This run uses the ASAP7 PDK with modified .lib files. The gates' delay, capacitance and power values were changed, so the results differ from those of the original ASAP7. The other PDK files (.lef, .gds, wire RC) are unchanged.

<file path="config.mk">
export PLATFORM = asap7
export DESIGN_NAME = seg_scan_ctrl
export DESIGN_NICKNAME = d
export VERILOG_FILES = /design/src/rtl/seg_pkg.sv /design/src/rtl/seg_decode.sv /design/src/rtl/seg_scan_ctrl.sv
export SDC_FILE = /design/constraint.sdc
export NUM_CORES = 1
export LEC_CHECK = 0
export BUFFER_PORTS_ARGS = -buffer_cell BUFx2_ASAP7_75t_R
export CORE_MARGIN = 0.5
export CORE_UTILIZATION = 57
export CORNER = TC
export CTS_CLUSTER_SIZE = 25
export DETAILED_ROUTE_END_ITERATION = 7
export PLACE_DENSITY = 0.81
export SETUP_SLACK_MARGIN = 10.0
export SLEW_MARGIN = 20
export SYNTH_ARGS = -nofsm -noshare
export SYNTH_HDL_FRONTEND = slang
export SYNTH_SLANG_ARGS = --single-unit
export TC_NLDM_LIB_FILES = /design/modified/asap7sc7p5t_AO_RVT_TT_nldm_211120.lib /design/modified/asap7sc7p5t_INVBUF_RVT_TT_nldm_220122.lib /design/modified/asap7sc7p5t_OA_RVT_TT_nldm_211120.lib /design/modified/asap7sc7p5t_SIMPLE_RVT_TT_nldm_211120.lib /design/modified/asap7sc7p5t_SEQ_RVT_TT_nldm_220123.lib
</file>
<file path="constraint.sdc">
# times in ps, capacitances in fF
create_clock -name clk -period 430 [get_ports clk]
set_clock_uncertainty 15 [all_clocks]
set_input_delay 21.5 -clock clk [delete_from_list [all_inputs] [get_ports clk]]
set_output_delay 21.5 -clock clk [all_outputs]
set_load 0.5 [all_outputs]
</file>
<file path="src/rtl/seg_pkg.sv">
// rtl/seg_pkg.sv - seven-segment constants shared by the scan controller
package seg_pkg;

    localparam logic [7:0] SEG_OFF = 8'hFF;

    // Active-low a..g patterns, listed from F (index 15) down to 0 (index 0)
    localparam logic [15:0][6:0] SEG_TABLE = {
        7'b0111000, 7'b0110000, 7'b1000010, 7'b0110001,
        7'b1100000, 7'b0001000, 7'b0000100, 7'b0000000,
        7'b0001111, 7'b0100000, 7'b0100100, 7'b1001100,
        7'b0000110, 7'b0010010, 7'b1001111, 7'b0000001
    };

endpackage

</file>
<file path="src/rtl/seg_decode.sv">
// rtl/seg_decode.sv - hex nibble to active-low a..g segment pattern
module seg_decode
    import seg_pkg::*;
(
    input  logic [3:0] nibble,
    output logic [6:0] seg_n
);

    assign seg_n = SEG_TABLE[nibble];

endmodule

</file>
<file path="src/rtl/seg_scan_ctrl.sv">
// rtl/seg_scan_ctrl.sv - multiplexed seven-segment scan controller
module seg_scan_ctrl
    import seg_pkg::*;
#(
    parameter int DIGITS       = 8,
    parameter int SCAN_DIV     = 100000,
    parameter int BLINK_FRAMES = 64
) (
    input  logic                  clk,
    input  logic                  rst,
    input  logic [4*DIGITS-1:0]   data,
    input  logic                  load,
    input  logic [DIGITS-1:0]     dp_en,
    input  logic [DIGITS-1:0]     blank_en,
    input  logic                  lz_en,
    input  logic [DIGITS-1:0]     blink_mask,
    output logic [DIGITS-1:0]     an,
    output logic [7:0]            seg,
    output logic                  frame_done
);

    localparam int DW = $clog2(SCAN_DIV);
    localparam int IW = (DIGITS > 1) ? $clog2(DIGITS) : 1;
    localparam int BW = (BLINK_FRAMES > 1) ? $clog2(BLINK_FRAMES) : 1;

    logic [DW-1:0]       div_cnt_q, div_cnt_d;
    logic [IW-1:0]       idx_q, idx_d;
    logic [BW-1:0]       blink_cnt_q, blink_cnt_d;
    logic                blink_phase_q, blink_phase_d;
    logic [4*DIGITS-1:0] shadow_data_q, shadow_data_d;
    logic [DIGITS-1:0]   shadow_dp_q, shadow_dp_d;
    logic [DIGITS-1:0]   shadow_blank_q, shadow_blank_d;
    logic [DIGITS-1:0]   an_q, an_d;
    logic [7:0]          seg_q, seg_d;
    logic                frame_done_q, frame_done_d;

    logic                tick;
    logic                frame_wrap;
    logic                digit_off;
    logic                all_zero;
    logic [DIGITS-1:0]   lz_suppress;
    logic [3:0]          cur_nib;
    logic [6:0]          dec_seg;

    // Walk from the most significant digit down; digit 0 always stays lit
    always_comb begin
        all_zero    = 1'b1;
        lz_suppress = '0;
        for (int i = DIGITS - 1; i >= 0; i--) begin
            all_zero       = all_zero & (shadow_data_q[4*i +: 4] == 4'h0);
            lz_suppress[i] = lz_en & all_zero & (i != 0);
        end
    end

    assign cur_nib = shadow_data_q[{idx_q, 2'b00} +: 4];

    seg_decode u_seg_decode (
        .nibble (cur_nib),
        .seg_n  (dec_seg)
    );

    always_comb begin
        tick       = (div_cnt_q == DW'(SCAN_DIV - 1));
        frame_wrap = tick && (idx_q == IW'(DIGITS - 1));

        div_cnt_d = tick ? '0 : div_cnt_q + 1'b1;
        idx_d     = idx_q;
        if (tick) begin
            idx_d = (idx_q == IW'(DIGITS - 1)) ? '0 : idx_q + 1'b1;
        end

        blink_cnt_d   = blink_cnt_q;
        blink_phase_d = blink_phase_q;
        if (frame_wrap) begin
            if (blink_cnt_q == BW'(BLINK_FRAMES - 1)) begin
                blink_cnt_d   = '0;
                blink_phase_d = ~blink_phase_q;
            end else begin
                blink_cnt_d = blink_cnt_q + 1'b1;
            end
        end

        shadow_data_d  = shadow_data_q;
        shadow_dp_d    = shadow_dp_q;
        shadow_blank_d = shadow_blank_q;
        if (load) begin
            shadow_data_d  = data;
            shadow_dp_d    = dp_en;
            shadow_blank_d = blank_en;
        end

        // A dark digit still owns its slot so duty cycle is unchanged
        digit_off    = shadow_blank_q[idx_q] | lz_suppress[idx_q]
                     | (blink_mask[idx_q] & blink_phase_q);
        frame_done_d = frame_wrap;
        if (digit_off) begin
            an_d  = '1;
            seg_d = SEG_OFF;
        end else begin
            an_d  = ~(DIGITS'(1) << idx_q);
            seg_d = {dec_seg, ~shadow_dp_q[idx_q]};
        end
    end

    always_ff @(posedge clk) begin
        if (rst) begin
            div_cnt_q      <= '0;
            idx_q          <= '0;
            blink_cnt_q    <= '0;
            blink_phase_q  <= 1'b0;
            shadow_data_q  <= '0;
            shadow_dp_q    <= '0;
            shadow_blank_q <= '0;
            an_q           <= '1;
            seg_q          <= SEG_OFF;
            frame_done_q   <= 1'b0;
        end else begin
            div_cnt_q      <= div_cnt_d;
            idx_q          <= idx_d;
            blink_cnt_q    <= blink_cnt_d;
            blink_phase_q  <= blink_phase_d;
            shadow_data_q  <= shadow_data_d;
            shadow_dp_q    <= shadow_dp_d;
            shadow_blank_q <= shadow_blank_d;
            an_q           <= an_d;
            seg_q          <= seg_d;
            frame_done_q   <= frame_done_d;
        end
    end

    assign an         = an_q;
    assign seg        = seg_q;
    assign frame_done = frame_done_q;

endmodule

</file>
<file path="asap7_excerpts/config.mk">
# Excerpt of asap7/config.mk
# A value set with ?= is a default, which the design's own settings replace.
export DONT_USE_CELLS          = *x1p*_ASAP7* *xp*_ASAP7*
export DONT_USE_CELLS          += SDF* ICG*
export PLACE_DENSITY ?= 0.60
export MIN_ROUTING_LAYER       ?= M2
export MIN_CLK_ROUTING_LAYER   ?= M4
export MAX_ROUTING_LAYER       ?= M7
</file>
<file path="asap7_excerpts/tech.lef">
# Excerpt of asap7/lef/asap7_tech_1x_201209.lef
LAYER M2
  TYPE ROUTING ;
  DIRECTION HORIZONTAL ;
  WIDTH 0.018 ;
  PITCH 0.045 0.036 ;
END M2
LAYER M3
  TYPE ROUTING ;
  DIRECTION VERTICAL ;
  PITCH 0.036 ;
  WIDTH 0.018 ;
END M3
LAYER M4
  TYPE ROUTING ;
  DIRECTION HORIZONTAL ;
  PITCH 0.048 ;
  WIDTH 0.024 ;
END M4
LAYER M5
  TYPE ROUTING ;
  DIRECTION VERTICAL ;
  PITCH 0.048 ;
  WIDTH 0.024 ;
END M5
LAYER M6
  TYPE ROUTING ;
  DIRECTION HORIZONTAL ;
  PITCH 0.064 ;
  WIDTH 0.032 ;
END M6
LAYER M7
  TYPE ROUTING ;
  DIRECTION VERTICAL ;
  PITCH 0.064 ;
  WIDTH 0.032 ;
  TYPE ROUTING ;
  DIRECTION VERTICAL ;
END M7
# Excerpt of asap7/lef/asap7sc7p5t_28_R_1x_220121a.lef
SITE asap7sc7p5t
  CLASS CORE ;
  SIZE 0.054 BY 0.270 ;
END asap7sc7p5t
</file>
<file path="asap7_excerpts/setRC.tcl">
# Excerpt of asap7/setRC.tcl
# Resistance in kohm and capacitance in fF, per um of wire. Final timing uses extracted values instead.
set_layer_rc -layer M2 -resistance 4.62311E-02 -capacitance 1.84542E-01
set_layer_rc -layer M3 -resistance 3.63251E-02 -capacitance 1.53955E-01
set_layer_rc -layer M4 -resistance 2.03083E-02 -capacitance 1.89434E-01
set_layer_rc -layer M5 -resistance 1.93005E-02 -capacitance 1.71593E-01
set_layer_rc -layer M6 -resistance 1.18619E-02 -capacitance 1.76146E-01
set_layer_rc -layer M7 -resistance 1.25311E-02 -capacitance 1.47030E-01
set_wire_rc -signal -resistance 3.23151E-02 -capacitance 1.73323E-01
set_wire_rc -clock -resistance 5.13971E-02 -capacitance 1.44549E-01
</file>
<file path="asap7_excerpts/modified/cells.lib">
/* modified .lib (not the original values) */
/* An excerpt, not the whole library; the values are the modified ones that the flow read. Cells:
   for some kinds of gate, the type with the most total area after synthesis of the first run. Some
   cells of the worst setup path after synthesis of the first run are included. Delay tables are
   given for some arcs of that path, cut to the rows and columns near its slews and loads. Where
   several tables fit an arc's edges, the slowest sets its delay; tables that set no delay on this
   path are left out. The other tables are samples, cut to their first index points. Units and
   nominal conditions, the same in each file, are given once. Everything else is left out. */
/* /design/modified/asap7sc7p5t_AO_RVT_TT_nldm_211120.lib (modified) */
library (asap7sc7p5t_AO_RVT_TT_nldm_211120) {
  delay_model : table_lookup;
  capacitive_load_unit (1,ff);
  leakage_power_unit : "1pW";
  time_unit : "1ps";
  voltage_unit : "1V";
  nom_voltage : 0.7;
  lu_table_template (delay_template_7x7_x1) {
    variable_1 : input_net_transition;
    variable_2 : total_output_net_capacitance;
  }
  cell (AO21x1_ASAP7_75t_R) {
    area : 0.08748;
    leakage_power () {
      value : 82.5064;
    }
    pin (Y) {
      direction : output;
      function : "(A1 * A2) + (B)";
      timing () {
        related_pin : "A1";
        timing_sense : positive_unate;
        timing_type : combinational;
        cell_rise (delay_template_7x7_x1) {
          index_1 ("5, 10, 20");
          index_2 ("0.72, 1.44");
          values ( \
            "18.8479, 22.5473", \
            "20.1003, 23.7979", \
            "22.4008, 26.1023" \
          );
        }
      }
    }
    pin (A1) {
      direction : input;
      capacitance : 0.550465;
      rise_capacitance : 0.550465;
      fall_capacitance : 0.542004;
    }
    pin (A2) {
      direction : input;
      capacitance : 0.56432;
      rise_capacitance : 0.56432;
      fall_capacitance : 0.563914;
    }
    pin (B) {
      direction : input;
      capacitance : 0.56503;
      rise_capacitance : 0.558865;
      fall_capacitance : 0.56503;
    }
  }
}
/* /design/modified/asap7sc7p5t_INVBUF_RVT_TT_nldm_220122.lib (modified) */
library (asap7sc7p5t_INVBUF_RVT_TT_nldm_211120) {
  lu_table_template (delay_template_7x7_x1) {
    variable_1 : input_net_transition;
    variable_2 : total_output_net_capacitance;
  }
  cell (BUFx2_ASAP7_75t_R) {
    area : 0.0729;
    leakage_power () {
      value : 64.1202;
    }
    pin (Y) {
      direction : output;
      function : "A";
    }
    pin (A) {
      direction : input;
      capacitance : 0.502222;
      rise_capacitance : 0.502222;
      fall_capacitance : 0.502176;
    }
  }
  cell (BUFx6f_ASAP7_75t_R) {
    area : 0.1458;
    pin (Y) {
      direction : output;
      function : "A";
      timing () {
        related_pin : "A";
        timing_sense : positive_unate;
        timing_type : combinational;
        cell_fall (delay_template_7x7_x1) {
          index_1 ("5, 10, 20, 40");
          index_2 ("2.88, 5.76, 11.52, 23.04");
          values ( \
            "10.9405, 12.492, 15.0862, 19.717", \
            "12.2032, 13.756, 16.3555, 20.9933", \
            "14.6697, 16.2004, 18.8002, 23.427", \
            "18.8189, 20.4256, 23.1157, 27.7804" \
          );
        }
      }
    }
    pin (A) {
      direction : input;
      capacitance : 1.1307;
      rise_capacitance : 1.12959;
      fall_capacitance : 1.1307;
    }
  }
  cell (INVx1_ASAP7_75t_R) {
    area : 0.04374;
    leakage_power () {
      value : 29.6721;
    }
    pin (Y) {
      direction : output;
      function : "!A";
      timing () {
        related_pin : "A";
        timing_sense : negative_unate;
        timing_type : combinational;
        cell_rise (delay_template_7x7_x1) {
          index_1 ("5, 10, 20");
          index_2 ("0.72, 1.44");
          values ( \
            "5.59479, 7.97141", \
            "7.04648, 9.40888", \
            "9.39049, 12.3676" \
          );
        }
      }
    }
    pin (A) {
      direction : input;
      capacitance : 0.756312;
      rise_capacitance : 0.756312;
      fall_capacitance : 0.755969;
    }
  }
}
/* /design/modified/asap7sc7p5t_OA_RVT_TT_nldm_211120.lib (modified) */
library (asap7sc7p5t_OA_RVT_TT_nldm_211120) {
  lu_table_template (delay_template_7x7_x1) {
    variable_1 : input_net_transition;
    variable_2 : total_output_net_capacitance;
  }
  power_lut_template (power_template_7x7_x1) {
    variable_1 : input_transition_time;
    variable_2 : total_output_net_capacitance;
  }
  cell (OA211x2_ASAP7_75t_R) {
    area : 0.11664;
    leakage_power () {
      value : 87.1453;
    }
    pin (Y) {
      direction : output;
      function : "(A1 * B * C) + (A2 * B * C)";
      timing () {
        related_pin : "A1";
        timing_sense : positive_unate;
        timing_type : combinational;
        cell_rise (delay_template_7x7_x1) {
          index_1 ("5, 10, 20");
          index_2 ("1.44, 2.88");
          values ( \
            "19.5369, 22.6461", \
            "20.5833, 23.6964", \
            "22.8818, 25.9837" \
          );
        }
      }
      internal_power () {
        related_pin : "C";
        when : "(!A1 * A2 * B)";
        rise_power (power_template_7x7_x1) {
          index_1 ("5, 10, 20");
          index_2 ("1.44, 2.88");
          values ( \
            "0.175153, 0.180906", \
            "0.173318, 0.179201", \
            "0.172012, 0.177444" \
          );
        }
      }
    }
    pin (A1) {
      direction : input;
      capacitance : 0.639401;
      rise_capacitance : 0.632891;
      fall_capacitance : 0.639401;
    }
    pin (A2) {
      direction : input;
      capacitance : 0.677149;
      rise_capacitance : 0.676813;
      fall_capacitance : 0.677149;
    }
    pin (B) {
      direction : input;
      capacitance : 0.515894;
      rise_capacitance : 0.515894;
      fall_capacitance : 0.507689;
    }
    pin (C) {
      direction : input;
      capacitance : 0.529835;
      rise_capacitance : 0.529835;
      fall_capacitance : 0.518571;
    }
  }
}
/* /design/modified/asap7sc7p5t_SIMPLE_RVT_TT_nldm_211120.lib (modified) */
library (asap7sc7p5t_SIMPLE_RVT_TT_nldm_211120) {
  lu_table_template (delay_template_7x7_x1) {
    variable_1 : input_net_transition;
    variable_2 : total_output_net_capacitance;
  }
  power_lut_template (power_template_7x7_x1) {
    variable_1 : input_transition_time;
    variable_2 : total_output_net_capacitance;
  }
  cell (AND2x2_ASAP7_75t_R) {
    area : 0.08748;
    pin (Y) {
      direction : output;
      function : "(A * B)";
      timing () {
        related_pin : "B";
        timing_sense : positive_unate;
        timing_type : combinational;
        cell_rise (delay_template_7x7_x1) {
          index_1 ("5, 10, 20, 40");
          index_2 ("1.44, 2.88");
          values ( \
            "15.1222, 17.9398", \
            "16.4128, 19.225", \
            "18.7903, 21.5817", \
            "22.7648, 25.6245" \
          );
        }
      }
    }
    pin (A) {
      direction : input;
      capacitance : 0.555825;
      rise_capacitance : 0.555825;
      fall_capacitance : 0.540618;
    }
    pin (B) {
      direction : input;
      capacitance : 0.60527;
      rise_capacitance : 0.604929;
      fall_capacitance : 0.60527;
    }
  }
  cell (AND3x1_ASAP7_75t_R) {
    area : 0.08748;
    leakage_power () {
      value : 67.5092;
    }
    pin (Y) {
      direction : output;
      function : "(A * B * C)";
    }
    pin (A) {
      direction : input;
      capacitance : 0.678218;
      rise_capacitance : 0.677467;
      fall_capacitance : 0.678218;
    }
    pin (B) {
      direction : input;
      capacitance : 0.635967;
      rise_capacitance : 0.635967;
      fall_capacitance : 0.622266;
    }
    pin (C) {
      direction : input;
      capacitance : 0.635133;
      rise_capacitance : 0.635133;
      fall_capacitance : 0.620169;
    }
  }
  cell (MAJx2_ASAP7_75t_R) {
    area : 0.13122;
    leakage_power () {
      value : 123.884;
    }
    pin (Y) {
      direction : output;
      function : "(A * B) + (A * C) + (B * C)";
      timing () {
        related_pin : "A";
        timing_sense : positive_unate;
        timing_type : combinational;
        cell_rise (delay_template_7x7_x1) {
          index_1 ("5, 10, 20");
          index_2 ("1.44, 2.88, 5.76");
          values ( \
            "26.1678, 30.8112, 38.6953", \
            "27.9491, 32.5832, 40.467", \
            "31.8551, 36.4711, 44.3539" \
          );
        }
      }
    }
    pin (A) {
      direction : input;
      capacitance : 0.639451;
      rise_capacitance : 0.639062;
      fall_capacitance : 0.639451;
    }
    pin (B) {
      direction : input;
      capacitance : 1.20665;
      rise_capacitance : 1.19708;
      fall_capacitance : 1.20665;
    }
    pin (C) {
      direction : input;
      capacitance : 1.02614;
      rise_capacitance : 1.02614;
      fall_capacitance : 1.02525;
    }
  }
  cell (NAND2x1_ASAP7_75t_R) {
    area : 0.08748;
    leakage_power () {
      value : 41.056;
    }
    pin (Y) {
      direction : output;
      function : "(!A) + (!B)";
      timing () {
        related_pin : "A";
        timing_sense : negative_unate;
        timing_type : combinational;
        cell_rise (delay_template_7x7_x1) {
          index_1 ("5, 10, 20");
          index_2 ("0.72, 1.44, 2.88");
          values ( \
            "7.47151, 9.60574, 13.7684", \
            "8.7066, 10.9109, 15.0597", \
            "11.3405, 13.5032, 17.7034" \
          );
        }
      }
      internal_power () {
        related_pin : "B";
        rise_power (power_template_7x7_x1) {
          index_1 ("5, 10, 20");
          index_2 ("0.72, 1.44");
          values ( \
            "0.205529, 0.213704", \
            "0.197443, 0.203849", \
            "0.189444, 0.194318" \
          );
        }
      }
    }
    pin (A) {
      direction : input;
      capacitance : 1.26743;
      rise_capacitance : 1.26743;
      fall_capacitance : 1.22108;
    }
    pin (B) {
      direction : input;
      capacitance : 1.26762;
      rise_capacitance : 1.26572;
      fall_capacitance : 1.26762;
    }
  }
  cell (NOR2x1_ASAP7_75t_R) {
    area : 0.08748;
    leakage_power () {
      value : 37.7489;
    }
    pin (Y) {
      direction : output;
      function : "(!A * !B)";
      timing () {
        related_pin : "A";
        timing_sense : negative_unate;
        timing_type : combinational;
        cell_rise (delay_template_7x7_x1) {
          index_1 ("5, 10");
          index_2 ("0.72, 1.44");
          values ( \
            "6.64724, 8.65669", \
            "7.72415, 9.74946" \
          );
        }
      }
    }
    pin (A) {
      direction : input;
      capacitance : 1.26171;
      rise_capacitance : 1.21432;
      fall_capacitance : 1.26171;
    }
    pin (B) {
      direction : input;
      capacitance : 1.28165;
      rise_capacitance : 1.28165;
      fall_capacitance : 1.27853;
    }
  }
  cell (OR3x1_ASAP7_75t_R) {
    area : 0.08748;
    leakage_power () {
      value : 45.4418;
    }
    pin (Y) {
      direction : output;
      function : "(A) + (B) + (C)";
      timing () {
        related_pin : "C";
        timing_sense : positive_unate;
        timing_type : combinational;
        cell_fall (delay_template_7x7_x1) {
          index_1 ("20, 40, 80");
          index_2 ("0.72, 1.44, 2.88, 5.76");
          values ( \
            "30.5392, 34.0592, 39.8663, 49.9564", \
            "34.1534, 37.708, 43.5553, 53.617", \
            "39.3284, 43.0341, 49.0844, 59.3209" \
          );
        }
      }
    }
    pin (A) {
      direction : input;
      capacitance : 0.822198;
      rise_capacitance : 0.822198;
      fall_capacitance : 0.819283;
    }
    pin (B) {
      direction : input;
      capacitance : 0.768756;
      rise_capacitance : 0.753023;
      fall_capacitance : 0.768756;
    }
    pin (C) {
      direction : input;
      capacitance : 0.769154;
      rise_capacitance : 0.751952;
      fall_capacitance : 0.769154;
    }
  }
  cell (OR3x2_ASAP7_75t_R) {
    area : 0.10206;
    pin (Y) {
      direction : output;
      function : "(A) + (B) + (C)";
      timing () {
        related_pin : "C";
        timing_sense : positive_unate;
        timing_type : combinational;
        cell_fall (delay_template_7x7_x1) {
          index_1 ("20, 40");
          index_2 ("1.44, 2.88, 5.76");
          values ( \
            "37.4279, 41.5017, 47.9983", \
            "41.2397, 45.3049, 51.7861" \
          );
        }
      }
    }
    pin (A) {
      direction : input;
      capacitance : 0.822129;
      rise_capacitance : 0.822129;
      fall_capacitance : 0.821097;
    }
    pin (B) {
      direction : input;
      capacitance : 0.766046;
      rise_capacitance : 0.75024;
      fall_capacitance : 0.766046;
    }
    pin (C) {
      direction : input;
      capacitance : 0.806853;
      rise_capacitance : 0.790764;
      fall_capacitance : 0.806853;
    }
  }
  cell (XOR2x2_ASAP7_75t_R) {
    area : 0.16038;
    leakage_power () {
      value : 157.935;
    }
    pin (Y) {
      direction : output;
      function : "(A * !B) + (!A * B)";
      timing () {
        related_pin : "B";
        timing_sense : negative_unate;
        timing_type : combinational;
        when : "A";
        cell_rise (delay_template_7x7_x1) {
          index_1 ("20, 40");
          index_2 ("1.44, 2.88, 5.76");
          values ( \
            "49.816, 54.8189, 63.4111", \
            "57.5727, 62.6625, 71.2491" \
          );
        }
      }
    }
    pin (A) {
      direction : input;
      capacitance : 1.0958;
      rise_capacitance : 0.998585;
      fall_capacitance : 1.0958;
    }
    pin (B) {
      direction : input;
      capacitance : 1.15672;
      rise_capacitance : 1.15672;
      fall_capacitance : 1.14756;
    }
  }
}
/* /design/modified/asap7sc7p5t_SEQ_RVT_TT_nldm_220123.lib (modified) */
library (asap7sc7p5t_SEQ_RVT_TT_nldm_220123) {
  lu_table_template (delay_template_7x7) {
    variable_1 : input_net_transition;
    variable_2 : total_output_net_capacitance;
  }
  power_lut_template (passive_power_template_7x1) {
    variable_1 : input_transition_time;
  }
  cell (DFFHQNx1_ASAP7_75t_R) {
    area : 0.2916;
    leakage_power () {
      value : 121.761;
    }
    pin (QN) {
      direction : output;
      function : "IQN";
      timing () {
        related_pin : "CLK";
        timing_sense : non_unate;
        timing_type : rising_edge;
        cell_fall (delay_template_7x7) {
          index_1 ("5, 10, 20");
          index_2 ("2.88, 5.76");
          values ( \
            "53.6399, 64.9478", \
            "55.2216, 66.5299", \
            "58.1984, 69.5095" \
          );
        }
      }
    }
    pin (CLK) {
      direction : input;
      capacitance : 0.455747;
      rise_capacitance : 0.455488;
      fall_capacitance : 0.455747;
      internal_power () {
        when : "(!D * !QN)";
        fall_power (passive_power_template_7x1) {
          index_1 ("5, 10");
          values ( \
            "0.464808, 0.462028" \
          );
        }
      }
    }
    pin (D) {
      direction : input;
      capacitance : 0.536469;
      rise_capacitance : 0.536469;
      fall_capacitance : 0.533478;
    }
    ff (IQN,IQNN) {
      clocked_on : "CLK";
      next_state : "!D";
    }
  }
}
</file>
The following results are with the modified .lib, not the original.
* Word-level counts from Yosys, hierarchy flattened
Memory sizes are Yosys's and may differ from the RTL's. A register that Yosys moved wholly into a read port is not among the register bits. Cells that the tools add are included.
Word-level totals: register bits 92, bits in read-only memories 112, bits of input ports 60, logic and storage cells 62, memories kept 1
Cells by class: add/subtract/negate cells 3, order comparisons 2, eq/ne operators 3, shifts and indexed selects 2, muxes and demuxes 11, bitwise operators 19, reductions and logical operators 11
Memories:
- (name not given) | words 16, width 7, read ports 1, clocked after Yosys merged registers in 1, write ports 0, line seg_decode.sv:9 | assign seg_n = SEG_TABLE[nibble];
Operator list (count):
- $shiftx A32 B6 Y4 | 1
- $logic_not A4 Y1 | 7
- $add A17 B1 Y17 const B | 1
- $eq A17 B17 Y1 const B | 1
- $and A1 B1 Y1 | 14
- $bmux W1 S3 | 4
- $not A8 Y8 | 1
- $shl A1 B3 Y8 const A | 1
- $mux W7 | 1
- $add A6 B1 Y6 const B | 1
- $eq A6 B6 Y1 const B | 1
- $mux W6 | 1
- $lt A4 B5 Y1 const B | 1
- $lt A3 B4 Y1 const B | 1
- $mux W1 | 4
- $reduce_or A2 Y1 | 2
- $add A3 B1 Y3 const B | 1
- $eq A3 B3 Y1 const B | 1
- $mux W3 | 1
- $not A1 Y1 | 2
- $or A1 B1 Y1 | 2
- $reduce_and A2 Y1 | 1
- $logic_and A1 B1 Y1 | 1

* Longest topological paths before layout
Gate-level depths: netlist of the first run.
word-level depth 13, depth in mapped cells 10

* Modules after synthesis
Synthesis of the first run repeated with hierarchy kept, for this count alone.
Unflattened totals: cell total of the unflattened synthesis 469, area, all modules 62.563 um^2
Modules (own cells, without submodules):
- seg_scan_ctrl | instances 1, cells each 435, area each 59.078 um^2, seq. area each 26.827 um^2
- seg_decode | instances 1, cells each 34, area each 3.485 um^2, seq. area each 0.000 um^2

* Worst setup path before layout of the first run
No wires, ideal clock.
path kind flip-flop to flip-flop, start register div_cnt_q[0], end register div_cnt_q[15], library setup time 12.4 ps, data arrival time 340.7 ps, required time 402.6 ps, path slack 61.9 ps, cell stages (with the launch flop) 9, period minus slack after synthesis 368.1 ps, path through DFFHQNx1 OR3x1 OR3x1 BUFx6f OR3x1 OR3x1 OR3x2 XOR2x2 AND2x2
On the way: cells in the longest elaborated chain, start to end 2, elaborated cells between the ends (all ways) 3, those cells by class add/sub: 1; eq/ne: 1; reduce/logical: 1
Ends and longest elaborated chain:
- from (decl) | line seg_scan_ctrl.sv:26 | logic [DW-1:0] div_cnt_q, div_cnt_d;
- from (signal assigned) | line seg_scan_ctrl.sv:118 | div_cnt_q <= div_cnt_d;
- parallel branches: the longest is 2 deep, another holds $add A17 B1 Y17
Parallel ways; which one is timed is not known. A chain may end at the register's enable or synchronous reset.

* Worst setup path in the final report of the first run
start register div_cnt_q[0], end register blink_phase_q
On the way: cells in the longest elaborated chain, start to end 3
Ends and longest elaborated chain:
- $eq A17 B17 Y1 | line seg_scan_ctrl.sv:63 | tick = (div_cnt_q == DW'(SCAN_DIV - 1));
- $logic_and A1 B1 Y1 | line seg_scan_ctrl.sv:64 | frame_wrap = tick && (idx_q == IW'(DIGITS - 1));
- $reduce_and A2 Y1 (no source line)
- to (signal assigned) | line seg_scan_ctrl.sv:121 | blink_phase_q <= blink_phase_d;
- to (decl) | line seg_scan_ctrl.sv:29 | logic blink_phase_q, blink_phase_d;
Every way passes these cells.

* Use of the excerpt's cells after synthesis of the first run
Instances and area:
- DFFHQNx1 | count 92, area of all instances 26.827 um^2
- NAND2x1 | count 93, area of all instances 8.136 um^2
- OA211x2 | count 61, area of all instances 7.115 um^2
- AND3x1 | count 27, area of all instances 2.362 um^2
- BUFx2 | count 31, area of all instances 2.260 um^2
- AND2x2 | count 22, area of all instances 1.925 um^2
- OR3x1 | count 20, area of all instances 1.750 um^2
- INVx1 | count 35, area of all instances 1.531 um^2
- AO21x1 | count 13, area of all instances 1.137 um^2
- NOR2x1 | count 11, area of all instances 0.962 um^2
- XOR2x2 | count 6, area of all instances 0.962 um^2
- OR3x2 | count 2, area of all instances 0.204 um^2
- BUFx6f | count 1, area of all instances 0.146 um^2
- MAJx2 | count 1, area of all instances 0.131 um^2
- types not in the excerpt (15) | count 60, area of all instances 6.911 um^2
- total | count 475, area of all instances 62.359 um^2

* Slew, load and delay along the worst setup path after synthesis of the first run
No wires, ideal clock.
Launch: path kind flip-flop to flip-flop, clock arrival at the launching flip-flop 0.0 ps
Arcs:
- DFFHQNx1 | arc CLK->QN, edge in and out rise->fall, slew at the input 0.0 ps, fanout 4, output load 4.03 fF, cell delay 56.6 ps, output arrival 56.6 ps
- OR3x1 | arc A->Y, edge in and out fall->fall, slew at the input 38.4 ps, fanout 4, output load 3.38 fF, cell delay 45.2 ps, output arrival 101.8 ps
- OR3x1 | arc C->Y, edge in and out fall->fall, slew at the input 29.1 ps, fanout 1, output load 1.13 fF, cell delay 34.2 ps, output arrival 136.0 ps
- BUFx6f | arc A->Y, edge in and out fall->fall, slew at the input 14.8 ps, fanout 9, output load 7.61 fF, cell delay 15.8 ps, output arrival 151.7 ps
- OR3x1 | arc A->Y, edge in and out fall->fall, slew at the input 9.2 ps, fanout 4, output load 3.38 fF, cell delay 37.2 ps, output arrival 188.9 ps
- OR3x1 | arc C->Y, edge in and out fall->fall, slew at the input 28.7 ps, fanout 4, output load 3.42 fF, cell delay 43.4 ps, output arrival 232.3 ps
- OR3x2 | arc C->Y, edge in and out fall->fall, slew at the input 29.3 ps, fanout 4, output load 3.79 fF, cell delay 45.3 ps, output arrival 277.6 ps
- XOR2x2 | arc B->Y, edge in and out fall->rise, slew at the input 22.3 ps, fanout 1, output load 0.60 fF, cell delay 47.8 ps, output arrival 325.4 ps
- AND2x2 | arc B->Y, edge in and out rise->rise, slew at the input 12.8 ps, fanout 1, output load 0.54 fF, cell delay 15.3 ps, output arrival 340.7 ps
End of the path: data arrival time 340.7 ps, required time 402.6 ps, path slack 61.9 ps

The following results are with the modified .lib, not the original.
==> run_results.csv, run 1 <==
group,metric,value,unit
run_status,outcome,"complete, no violations",
final_layout,n_antenna_cell,0,
placed_design,dp.cells,606,
placed_design,io_buffer_count,76,
final_layout,area_growth,29.2,%
yosys,synth_top_area_cell,"DFFHQNx1",
worst_setup_path,slowest_stage,"DFFHQNx1",
pwr,max-vdd-ir-drop,0.00268,V
placed_design,place_area,68.8,µm²
yosys,syn_nets,535,
floorplanning,fp-row-count,38,
yosys,ys_seq_area_share,43.0,%
worst_setup_path,cp-start-kind,"flip-flop",
detailed_routing,wl_per_cell,1.68,µm
detailed_routing,num_vias,5098,
timing,tightest_slew,192,ps
cts,clk_path_buf_depth,2,
timing,hold_violations,0,
timing,fin_ws,51.1,ps
worst_setup_path,critPathKind,"reg -> reg",
timing,grt_setup_unrepaired,"false",
cts,cts_buffers,9,
detailed_routing,wirelength,1.29,mm
final_layout,final_cells,767,
timing,period_share,88.1,%
cts,cts_tree,"built",
yosys,netlist-cell-type-count,29,
detailed_routing,m4_length,115,µm
worst_setup_path,worst-path-max-fanout,8,
final_layout,drive_gt1_share,53.3,%
placed_design,dp_slack,57.5,ps
placed_design,place_congestion,0.558,
floorplanning,die_h,11.5,µm
yosys,async_reset_ff_share,0,%
floorplanning,chipWidth,11.5,µm
cts,cts_setup_buffers,0,
worst_setup_path,cpPeakStageDelay,66,ps
global_routing,grt_max_degree,67,
yosys,yosysMostFrequentCell,"NAND2x1",
placed_design,hpwl,774,µm
cts,clk_pin_slew,29,ps
cts,cts_resized,0,
global_routing,grt_pass1_vias,4684,
timing,setup-tns-final,0,ps
detailed_routing,first_pass_iters,4,
worst_setup_path,end_kind,"flip-flop",
detailed_routing,m3_length,660,µm
cts,cts.sinks,92,
worst_setup_path,worst-path-buf-inv,1,
yosys,syn_area,62.4,µm²
global_routing,grt.overflow.total,0,
detailed_routing,drtAntennaViolNets,0,
worst_setup_path,crit_required,456,ps
yosys,synth_area_leaders,"DFFHQNx1, NAND2x1, OA211x2",
worst_setup_path,cp_top_family,"simple AND/OR/NAND/NOR gates",
pwr,leakage,37.2,nW
floorplanning,initial_core_util,58.6,%
yosys,ys.flop_type,"DFFHQNx1",
global_routing,grt.total_usage,11.7,%
floorplanning,die-area,131,µm²
detailed_routing,drc,0,
yosys,synth_warnings,1,
timing,max_freq,2.64,GHz
detailed_routing,via_per_inst,6.65,
yosys,synthDominantCellAreaShare,43.0,%
yosys,synth.top_cells.by_count,"NAND2x1, DFFHQNx1, OA211x2",
detailed_routing,drt-m2-wl,487,µm
detailed_routing,top_layer_used,"M5",
cts,ctsHtreeMaxLevel,3,
flow_run,drv_cap,0,
cts,ctsHoldBuffers,126,
timing,finalMaxSlewViolations,0,
yosys,ys_seq_elements,92,
global_routing,grt_pass1_wl,2.05,mm
detailed_routing,drt_iter0_drc,150,
worst_setup_path,crit_chain,"OR3x1, OR3x1, BUFx3, OR5x1, OR3x2, OR3x1, XNOR2x1, AND2x2",
timing,setup_violations,0,
floorplanning,io_pins,77,
final_layout,stdcell_area,80.6,µm²
yosys,synthesis.instances,475,
cts,insertion_delay,46,ps
yosys,syn_avg_cell_area,0.131,µm²
worst_hold_path,hp-class,"in -> reg",
timing,period_minus_slack,379,ps
worst_setup_path,critPathArrivalTime,405,ps
final_layout,fin_nets,746,
worst_setup_path,cpMostUsedCell,"OR3x1",
pwr,p_per_area,5230,nW/µm²
floorplanning,core,106,µm²
cts,root_buffer,"BUFx2",
timing,slew-limit-headroom,39.9,%
per-layer routing:
| layer | GRT usage (%) | vias to the layer above |
|---|---|---|
| M2 | 27.1 | 2685 |
| M4 | 2.77 | 39 |
| M5 | 3.36 | 0 |
| M7 | 0 | - |
| M6 | 0 | 0 |
| M3 | 23.7 | 318 |
| M1 | - | 2056 |
worst min-delay path: stages:
cell and delay, ps:
BUFx2 11, BUFx2 12, BUFx2 12, OA211x2 22
logic make-up after synthesis:
group / Yosys count / synth area share (%)
simple gates: 207 / 29.6
xor+xnor: 9 / 2.34
fa+ha+maj: 1 / 0.210
buf+inv: 68 / 6.41
compound gates: 98 / 18.4
flops: 92 / 43.0
final cells by class:
class / instances / area [µm²]
Multi-Input combinational cell: 315 / 31.5
Timing Repair Buffer: 232 / 17.2
Clock buffer: 12 / 0.875
Tap cell: 76 / 2.22
Inverter: 36 / 1.62
Sequential cell: 92 / 26.8
Fill cell: 492 / 25.8
Clock inverter: 4 / 0.292
sequential cells by signal, indices dropped and copies added, names as in the netlist:
name and count:
shadow_dp_q 8, blink_phase_q 1, shadow_blank_q 8, div_cnt_q 17
shadow_data_q 32, seg 8, an 8, blink_cnt_q 6
frame_done 1, idx_q 3
cell usage in the layout (no fill, tap or decap):
| master | count |
|---|---|
| AND2x2 | 22 |
| AND3x1 | 27 |
| AND4x1 | 6 |
| AND5x1 | 2 |
| AO21x1 | 13 |
| AO221x1 | 5 |
| AO33x2 | 5 |
| AOI211x1 | 2 |
| AOI21x1 | 3 |
| AOI221x1 | 1 |
| BUFx2 | 233 |
| BUFx3 | 9 |
| BUFx6f | 2 |
| DFFHQNx1 | 91 |
| DFFHQNx2 | 1 |
| INVx1 | 34 |
| INVx2 | 2 |
| INVx3 | 3 |
| INVx4 | 1 |
| MAJx2 | 1 |
| NAND2x1 | 93 |
| NOR2x1 | 11 |
| OA211x2 | 61 |
| OA21x2 | 3 |
| OAI21x1 | 5 |
| OR2x2 | 15 |
| OR3x1 | 20 |
| OR3x2 | 2 |
| OR4x1 | 7 |
| OR5x1 | 2 |
| XNOR2x1 | 1 |
| XNOR2x2 | 2 |
| XOR2x2 | 6 |
where the power goes:
part	internal (W)	total [W]	switching [W]
registers	0.000214	0.000227	0.0000127
logic	0.0000485	0.0000856	0.0000371
clock network	0.0000264	0.000109	0.0000830
metrics by stage:
stage                     power (W)  hold slack [ps]  utilization (%)
after detailed placement   0.000298             20.6             64.7
after global routing       0.000432            0.331             75.7
after CTS                  0.000415            -21.6             74.4
after floorplan            0.000282             2.19                -
after global placement     0.000297             20.8             64.7
final                      0.000422             3.06             75.7
path summary, 6_finish.rpt:
kind	start	to	slack (ps)	cells after the start
min reg2reg	blink_cnt_q[5]	blink_cnt_q[5]	42	2
min	blank_en[4]	shadow_blank_q[4]	3	4
max	div_cnt_q[0]	blink_phase_q	51	8
max reg2reg	div_cnt_q[0]	blink_phase_q	51	8
Power figures use the tool's default switching activity.
==> run 2: changes to the inputs <==
Settings changed: RECOVER_POWER set to 100.
The following results are with the modified .lib, not the original.
==> run_results.csv, run 2 (same netlist as run 1, synthesis figures left out) <==
group,metric,value,unit
run_status,outcome,"complete, but fails checks",
run_status,violations,"max-capacitance violations, max-slew violations",
cts,cts_resized,0,
cts,root_buffer,"BUFx2",
pwr,p_per_area,5260,nW/µm²
cts,cts_buffers,9,
worst_setup_path,critPathKind,"reg -> reg",
cts,cts_setup_buffers,0,
detailed_routing,drc,0,
detailed_routing,wirelength,1.29,mm
cts,ctsHoldBuffers,126,
final_layout,fin_nets,746,
detailed_routing,m4_length,120,µm
timing,hold_violations,0,
worst_setup_path,critPathArrivalTime,414,ps
cts,ctsHtreeMaxLevel,3,
worst_setup_path,cp-start-kind,"flip-flop",
detailed_routing,drt-m2-wl,482,µm
pwr,p_sw,0.000133,W
timing,period_share,90.6,%
pwr,leakage,36.9,nW
worst_setup_path,cpPeakStageDelay,60,ps
timing,max_freq,2.57,GHz
timing,tightest_slew,531,ps
final_layout,final_cell_mix,"BUFx2, NAND2x1, DFFHQNx1, OA211x2, INVx1",
floorplanning,die-area,131,µm²
global_routing,grt_pass1_vias,4684,
floorplanning,io_pins,77,
worst_setup_path,worst_r2r_path_depth,8,
placed_design,place_congestion,0.558,
cts,cts.sinks,92,
placed_design,io_buffer_count,76,
detailed_routing,wl_per_cell,1.68,µm
global_routing,grt.overflow.total,0,
pwr,sw_frac_of_total,31.4,%
worst_setup_path,slowest_stage,"BUFx2",
worst_hold_path,whs_path_depth,4,
floorplanning,chipWidth,11.5,µm
worst_setup_path,worst-path-stages,8,
pwr,power,0.000423,W
final_layout,largest_register_ffs,32,
worst_setup_path,cp_top_family,"simple AND/OR/NAND/NOR gates",
detailed_routing,drt_iter0_drc,132,
detailed_routing,drtAntennaViolNets,0,
timing,setup-tns-final,0,ps
floorplanning,core,106,µm²
final_layout,top_register,"shadow_data_q",
detailed_routing,via_per_inst,6.63,
detailed_routing,m3_length,663,µm
timing,slew-limit-headroom,-65.9,%
flow_run,drv_cap,1,
worst_setup_path,worst-path-max-fanout,40,
global_routing,grt.total_usage,11.7,%
global_routing,grt_pass1_wl,2.05,mm
final_layout,final_common_cell,"BUFx2",
pwr,seq_power_share,53.6,%
worst_setup_path,crit_chain,"BUFx2, NOR2x1, OR3x1, OA211x2, OA211x2, OR4x1, BUFx2, OR4x1",
final_layout,n_antenna_cell,0,
timing,period_minus_slack,389,ps
final_layout,area_growth,28.9,%
floorplanning,initial_core_util,58.6,%
cts,insertion_delay,46,ps
timing,grt_setup_unrepaired,"false",
timing,setup_violations,0,
timing,finalMaxSlewViolations,67,
cts,clk_path_buf_depth,2,
worst_setup_path,end_kind,"flip-flop",
pwr,p_int,0.000290,W
final_layout,regArea,26.8,µm²
cts,cts_tree,"built",
worst_setup_path,reg2reg_slack,41,ps
pwr,p_clk_share,25.9,%
detailed_routing,num_vias,5086,
floorplanning,fp-row-count,38,
worst_setup_path,worst-path-buf-inv,2,
placed_design,hpwl,774,µm
worst_hold_path,hp-class,"in -> reg",
worst_setup_path,crit_required,455,ps
detailed_routing,first_pass_iters,4,
final_layout,reg_top3,"shadow_data_q: 32 flops, div_cnt_q: 17 flops",
global_routing,grt_max_degree,67,
cts,clk_pin_slew,32,ps
final_layout,drive_gt1_share,53.1,%
pwr,max-vdd-ir-drop,0.00268,V
floorplanning,die_h,11.5,µm
final_layout,n_fill_cell,495,
pwr,power_frac_comb,20.5,%
final_layout,multi_input_area,31.5,µm²
run 2: final timing paths:
| path | from | to |
|---|---|---|
| worst min-delay path | data[12] | shadow_data_q[12] |
| worst min register to register | div_cnt_q[10] | div_cnt_q[10] |
| worst max register to register | idx_q[0] | an[3] |
| worst max-delay path | idx_q[0] | an[3] |
run 2: worst register-to-register path: stages (launching register included):
cell and delay (ps):
DFFHQNx2 58, BUFx2 60, NOR2x1 47, OR3x1 31
OA211x2 28, OA211x2 30, OR4x1 44, BUFx2 29
OR4x1 43
run 2: final cells by class:
type                    instances  area share (%)
clock buffers                  12            1.09
clock inverters                 4           0.363
inverters                      36            1.98
multi-input cells             315            39.2
flip-flops and latches         92            33.4
well taps                      76            2.76
repair buffers                232            21.2
run 2: stage by stage:
| stage | util, % | area (µm²) | std cells | setup WS [ps] | hold WS [ps] |
|---|---|---|---|---|---|
| after detailed placement | 64.7 | 68.8 | 606 | 57.5 | 20.6 |
| after floorplan | - | 62.4 | 475 | 61.9 | 2.19 |
| after CTS | 74.4 | 79.2 | 748 | 50.7 | -21.6 |
| final | 75.5 | 80.4 | 767 | 40.6 | 2.23 |
| after global routing | 75.5 | 80.4 | 767 | 27.0 | 0.331 |
| after global placement | 64.7 | 68.8 | 606 | 63.3 | 20.8 |
run 2: metal layers:
layer / track usage, % / up-vias / part of all wire [%]
M7: 0 / - / 0
M6: 0 / 0 / 0
M5: 3.36 / 0 / 1.9
M4: 2.77 / 37 / 9.3
M3: 23.7 / 324 / 51
M2: 27.1 / 2669 / 37
M1: - / 2056 / -
run 2: power by group through the flow:
stage                     Clock [W]  Sequential (W)  Combinational, W
after floorplan                   0        0.000233         0.0000488
after global placement            0        0.000235         0.0000624
after detailed placement          0        0.000235         0.0000630
after CTS                  0.000108        0.000226         0.0000806
after global routing       0.000116        0.000227         0.0000903
final                      0.000109        0.000227         0.0000866
==> run 3: changes to the inputs <==
Settings changed: CELL_PAD_IN_SITES_DETAIL_PLACEMENT set to 0, CELL_PAD_IN_SITES_GLOBAL_PLACEMENT set to 1, CORE_UTILIZATION 57 to 45, PLACE_DENSITY 0.81 to not set, PLACE_DENSITY_LB_ADDON set to 0.1, SLEW_MARGIN 20 to 15.
The following results are with the modified .lib, not the original.
==> run_results.csv, run 3 (same netlist as run 1, synthesis figures left out) <==
group,metric,value,unit
pwr,p_clk_share,29.3,%
final_layout,drive_gt1_share,49.9,%
detailed_routing,wl_per_cell,1.56,µm
pwr,p_sw,0.000130,W
cts,cts_setup_buffers,0,
detailed_routing,num_vias,4689,
placed_design,place_congestion,0.545,
placed_design,dp_slack,58.8,ps
pwr,seq_power_share,53.0,%
cts,cts_tree,"built",
detailed_routing,wirelength,1.14,mm
pwr,sw_frac_of_total,30.3,%
detailed_routing,drt-m2-wl,514,µm
final_layout,final_cell_mix,"BUFx2, NAND2x1, DFFHQNx1, OA211x2, INVx1",
global_routing,grt.overflow.total,0,
final_layout,regArea,26.8,µm²
worst_setup_path,end_kind,"flip-flop",
pwr,p_per_area,5530,nW/µm²
global_routing,grt.total_usage,9.01,%
detailed_routing,drt_iter0_drc,130,
worst_setup_path,cp-endpoint,"seg[2]",
final_layout,top_register,"shadow_data_q",
floorplanning,die-area,163,µm²
worst_setup_path,critPathKind,"reg -> reg",
detailed_routing,drc,0,
final_layout,reg_top3,"shadow_data_q: 32 flops, div_cnt_q: 17 flops",
timing,hold_violations,0,
timing,tightest_slew,177,ps
timing,setup-tns-final,0,ps
global_routing,grt_pass1_wl,1.91,mm
worst_setup_path,r2r_end,"seg[2]",
worst_setup_path,crit_required,453,ps
cts,root_buffer,"BUFx4",
final_layout,fin_util,57.1,%
pwr,p_int,0.000300,W
worst_setup_path,worst-path-max-fanout,39,
cts,cts_buffers,9,
timing,max_freq,2.58,GHz
detailed_routing,via_per_inst,6.41,
final_layout,final_common_cell,"BUFx2",
cts,ctsHtreeMaxLevel,3,
detailed_routing,first_pass_iters,4,
detailed_routing,drtAntennaViolNets,0,
timing,slew-limit-headroom,44.8,%
cts,insertion_delay,44,ps
timing,period_minus_slack,387,ps
pwr,power_frac_comb,17.7,%
detailed_routing,m4_length,68,µm
global_routing,grt_max_degree,97,
global_routing,grt_pass1_vias,4432,
final_layout,area_growth,24.6,%
detailed_routing,m3_length,528,µm
placed_design,hpwl,817,µm
worst_setup_path,reg2reg_slack,43,ps
run_status,outcome,"complete, no violations",
worst_setup_path,crit_start,"idx_q[0]",
cts,clk_path_buf_depth,2,
pwr,leakage,35.4,nW
cts,clk_pin_slew,19,ps
floorplanning,chipWidth,12.8,µm
worst_setup_path,worst_r2r_path_depth,8,
timing,period_share,90.1,%
pwr,max-vdd-ir-drop,0.00224,V
worst_hold_path,hp-class,"in -> reg",
floorplanning,die_h,12.8,µm
floorplanning,io_pins,77,
worst_setup_path,r2r_start,"idx_q[0]",
flow_run,drv_cap,0,
floorplanning,initial_core_util,45.8,%
placed_design,io_buffer_count,76,
final_layout,fin_nets,700,
timing,finalMaxSlewViolations,0,
final_layout,largest_register_ffs,32,
cts,cts.sinks,92,
timing,grt_setup_unrepaired,"false",
worst_setup_path,critPathArrivalTime,411,ps
final_layout,n_fill_cell,732,
final_layout,n_antenna_cell,0,
worst_setup_path,cp-start-kind,"flip-flop",
floorplanning,fp-row-count,43,
final_layout,multi_input_area,31.5,µm²
floorplanning,core,136,µm²
timing,fin_ws,42.6,ps
timing,setup_violations,0,
[run 3: cell count changes in the layout (fill, tap and decap cells not counted), sizes merged]
cell | before | now
INV | 40 | 41
BUF | 244 | 197
[run 3: critical path: stages (launching register included)]
cell      delay [ps]
DFFHQNx2          62
BUFx2             62
OR2x2             40
OA211x2           27
OR4x1             34
OA211x2           30
OR4x1             37
BUFx2             28
AO221x1           40
[run 3: metal layers]
layer / vias to the layer above / track usage, % / part of all wire, %
M6: 0 / 0 / 0
M3: 192 / 17.0 / 46
M5: 0 / 3.25 / 2.7
M7: - / 0 / 0
M4: 48 / 2.25 / 6.0
M2: 2484 / 21.7 / 45
M1: 1965 / - / -
[run 3: power by group through the flow]
stage | sequential, W | clock [W] | combinational, W
final | 0.000228 | 0.000126 | 0.0000762
after global routing | 0.000228 | 0.000136 | 0.0000803
after CTS | 0.000228 | 0.000129 | 0.0000764
after detailed placement | 0.000235 | 0 | 0.0000634
after global placement | 0.000235 | 0 | 0.0000631
after floorplan | 0.000233 | 0 | 0.0000488
[run 3: final cells by class]
type / count / share of cell area (%)
well taps: 86 / 3.23
clock buffers: 11 / 1.43
inverters: 36 / 2.08
repair buffers: 186 / 17.6
clock inverters: 5 / 0.488
multi-input cells: 315 / 40.6
flip-flops and latches: 92 / 34.5
[run 3: per-stage QoR]
step                cells  hold slack, ps  total power, W  instance area [µm²]
CTS                   731            1.92        0.000433                 77.8
global route          731           0.644        0.000445                 77.7
global placement      615            22.1        0.000298                 69.0
floorplan             475            2.19        0.000282                 62.4
detailed placement    615            22.1        0.000299                 69.0
finish                731            3.52        0.000430                 77.7
[run 3: timing repair]
item                                   in CTS  in global routing
endpoints found under the hold margin      50                  0
gates resized for setup                     0                  0
hold buffers                              100                  0
[run 3: how the worst min path moves through the flow]
stage	from	to	slack (ps)	depth (start not counted)
global placement	rst	idx_q[1]	22	2
global route	dp_en[1]	shadow_dp_q[1]	0.6	4
finish	dp_en[7]	shadow_dp_q[7]	4	4
CTS	dp_en[7]	shadow_dp_q[7]	2	4
floorplan	rst	idx_q[1]	2	1
detailed placement	rst	idx_q[1]	22	2
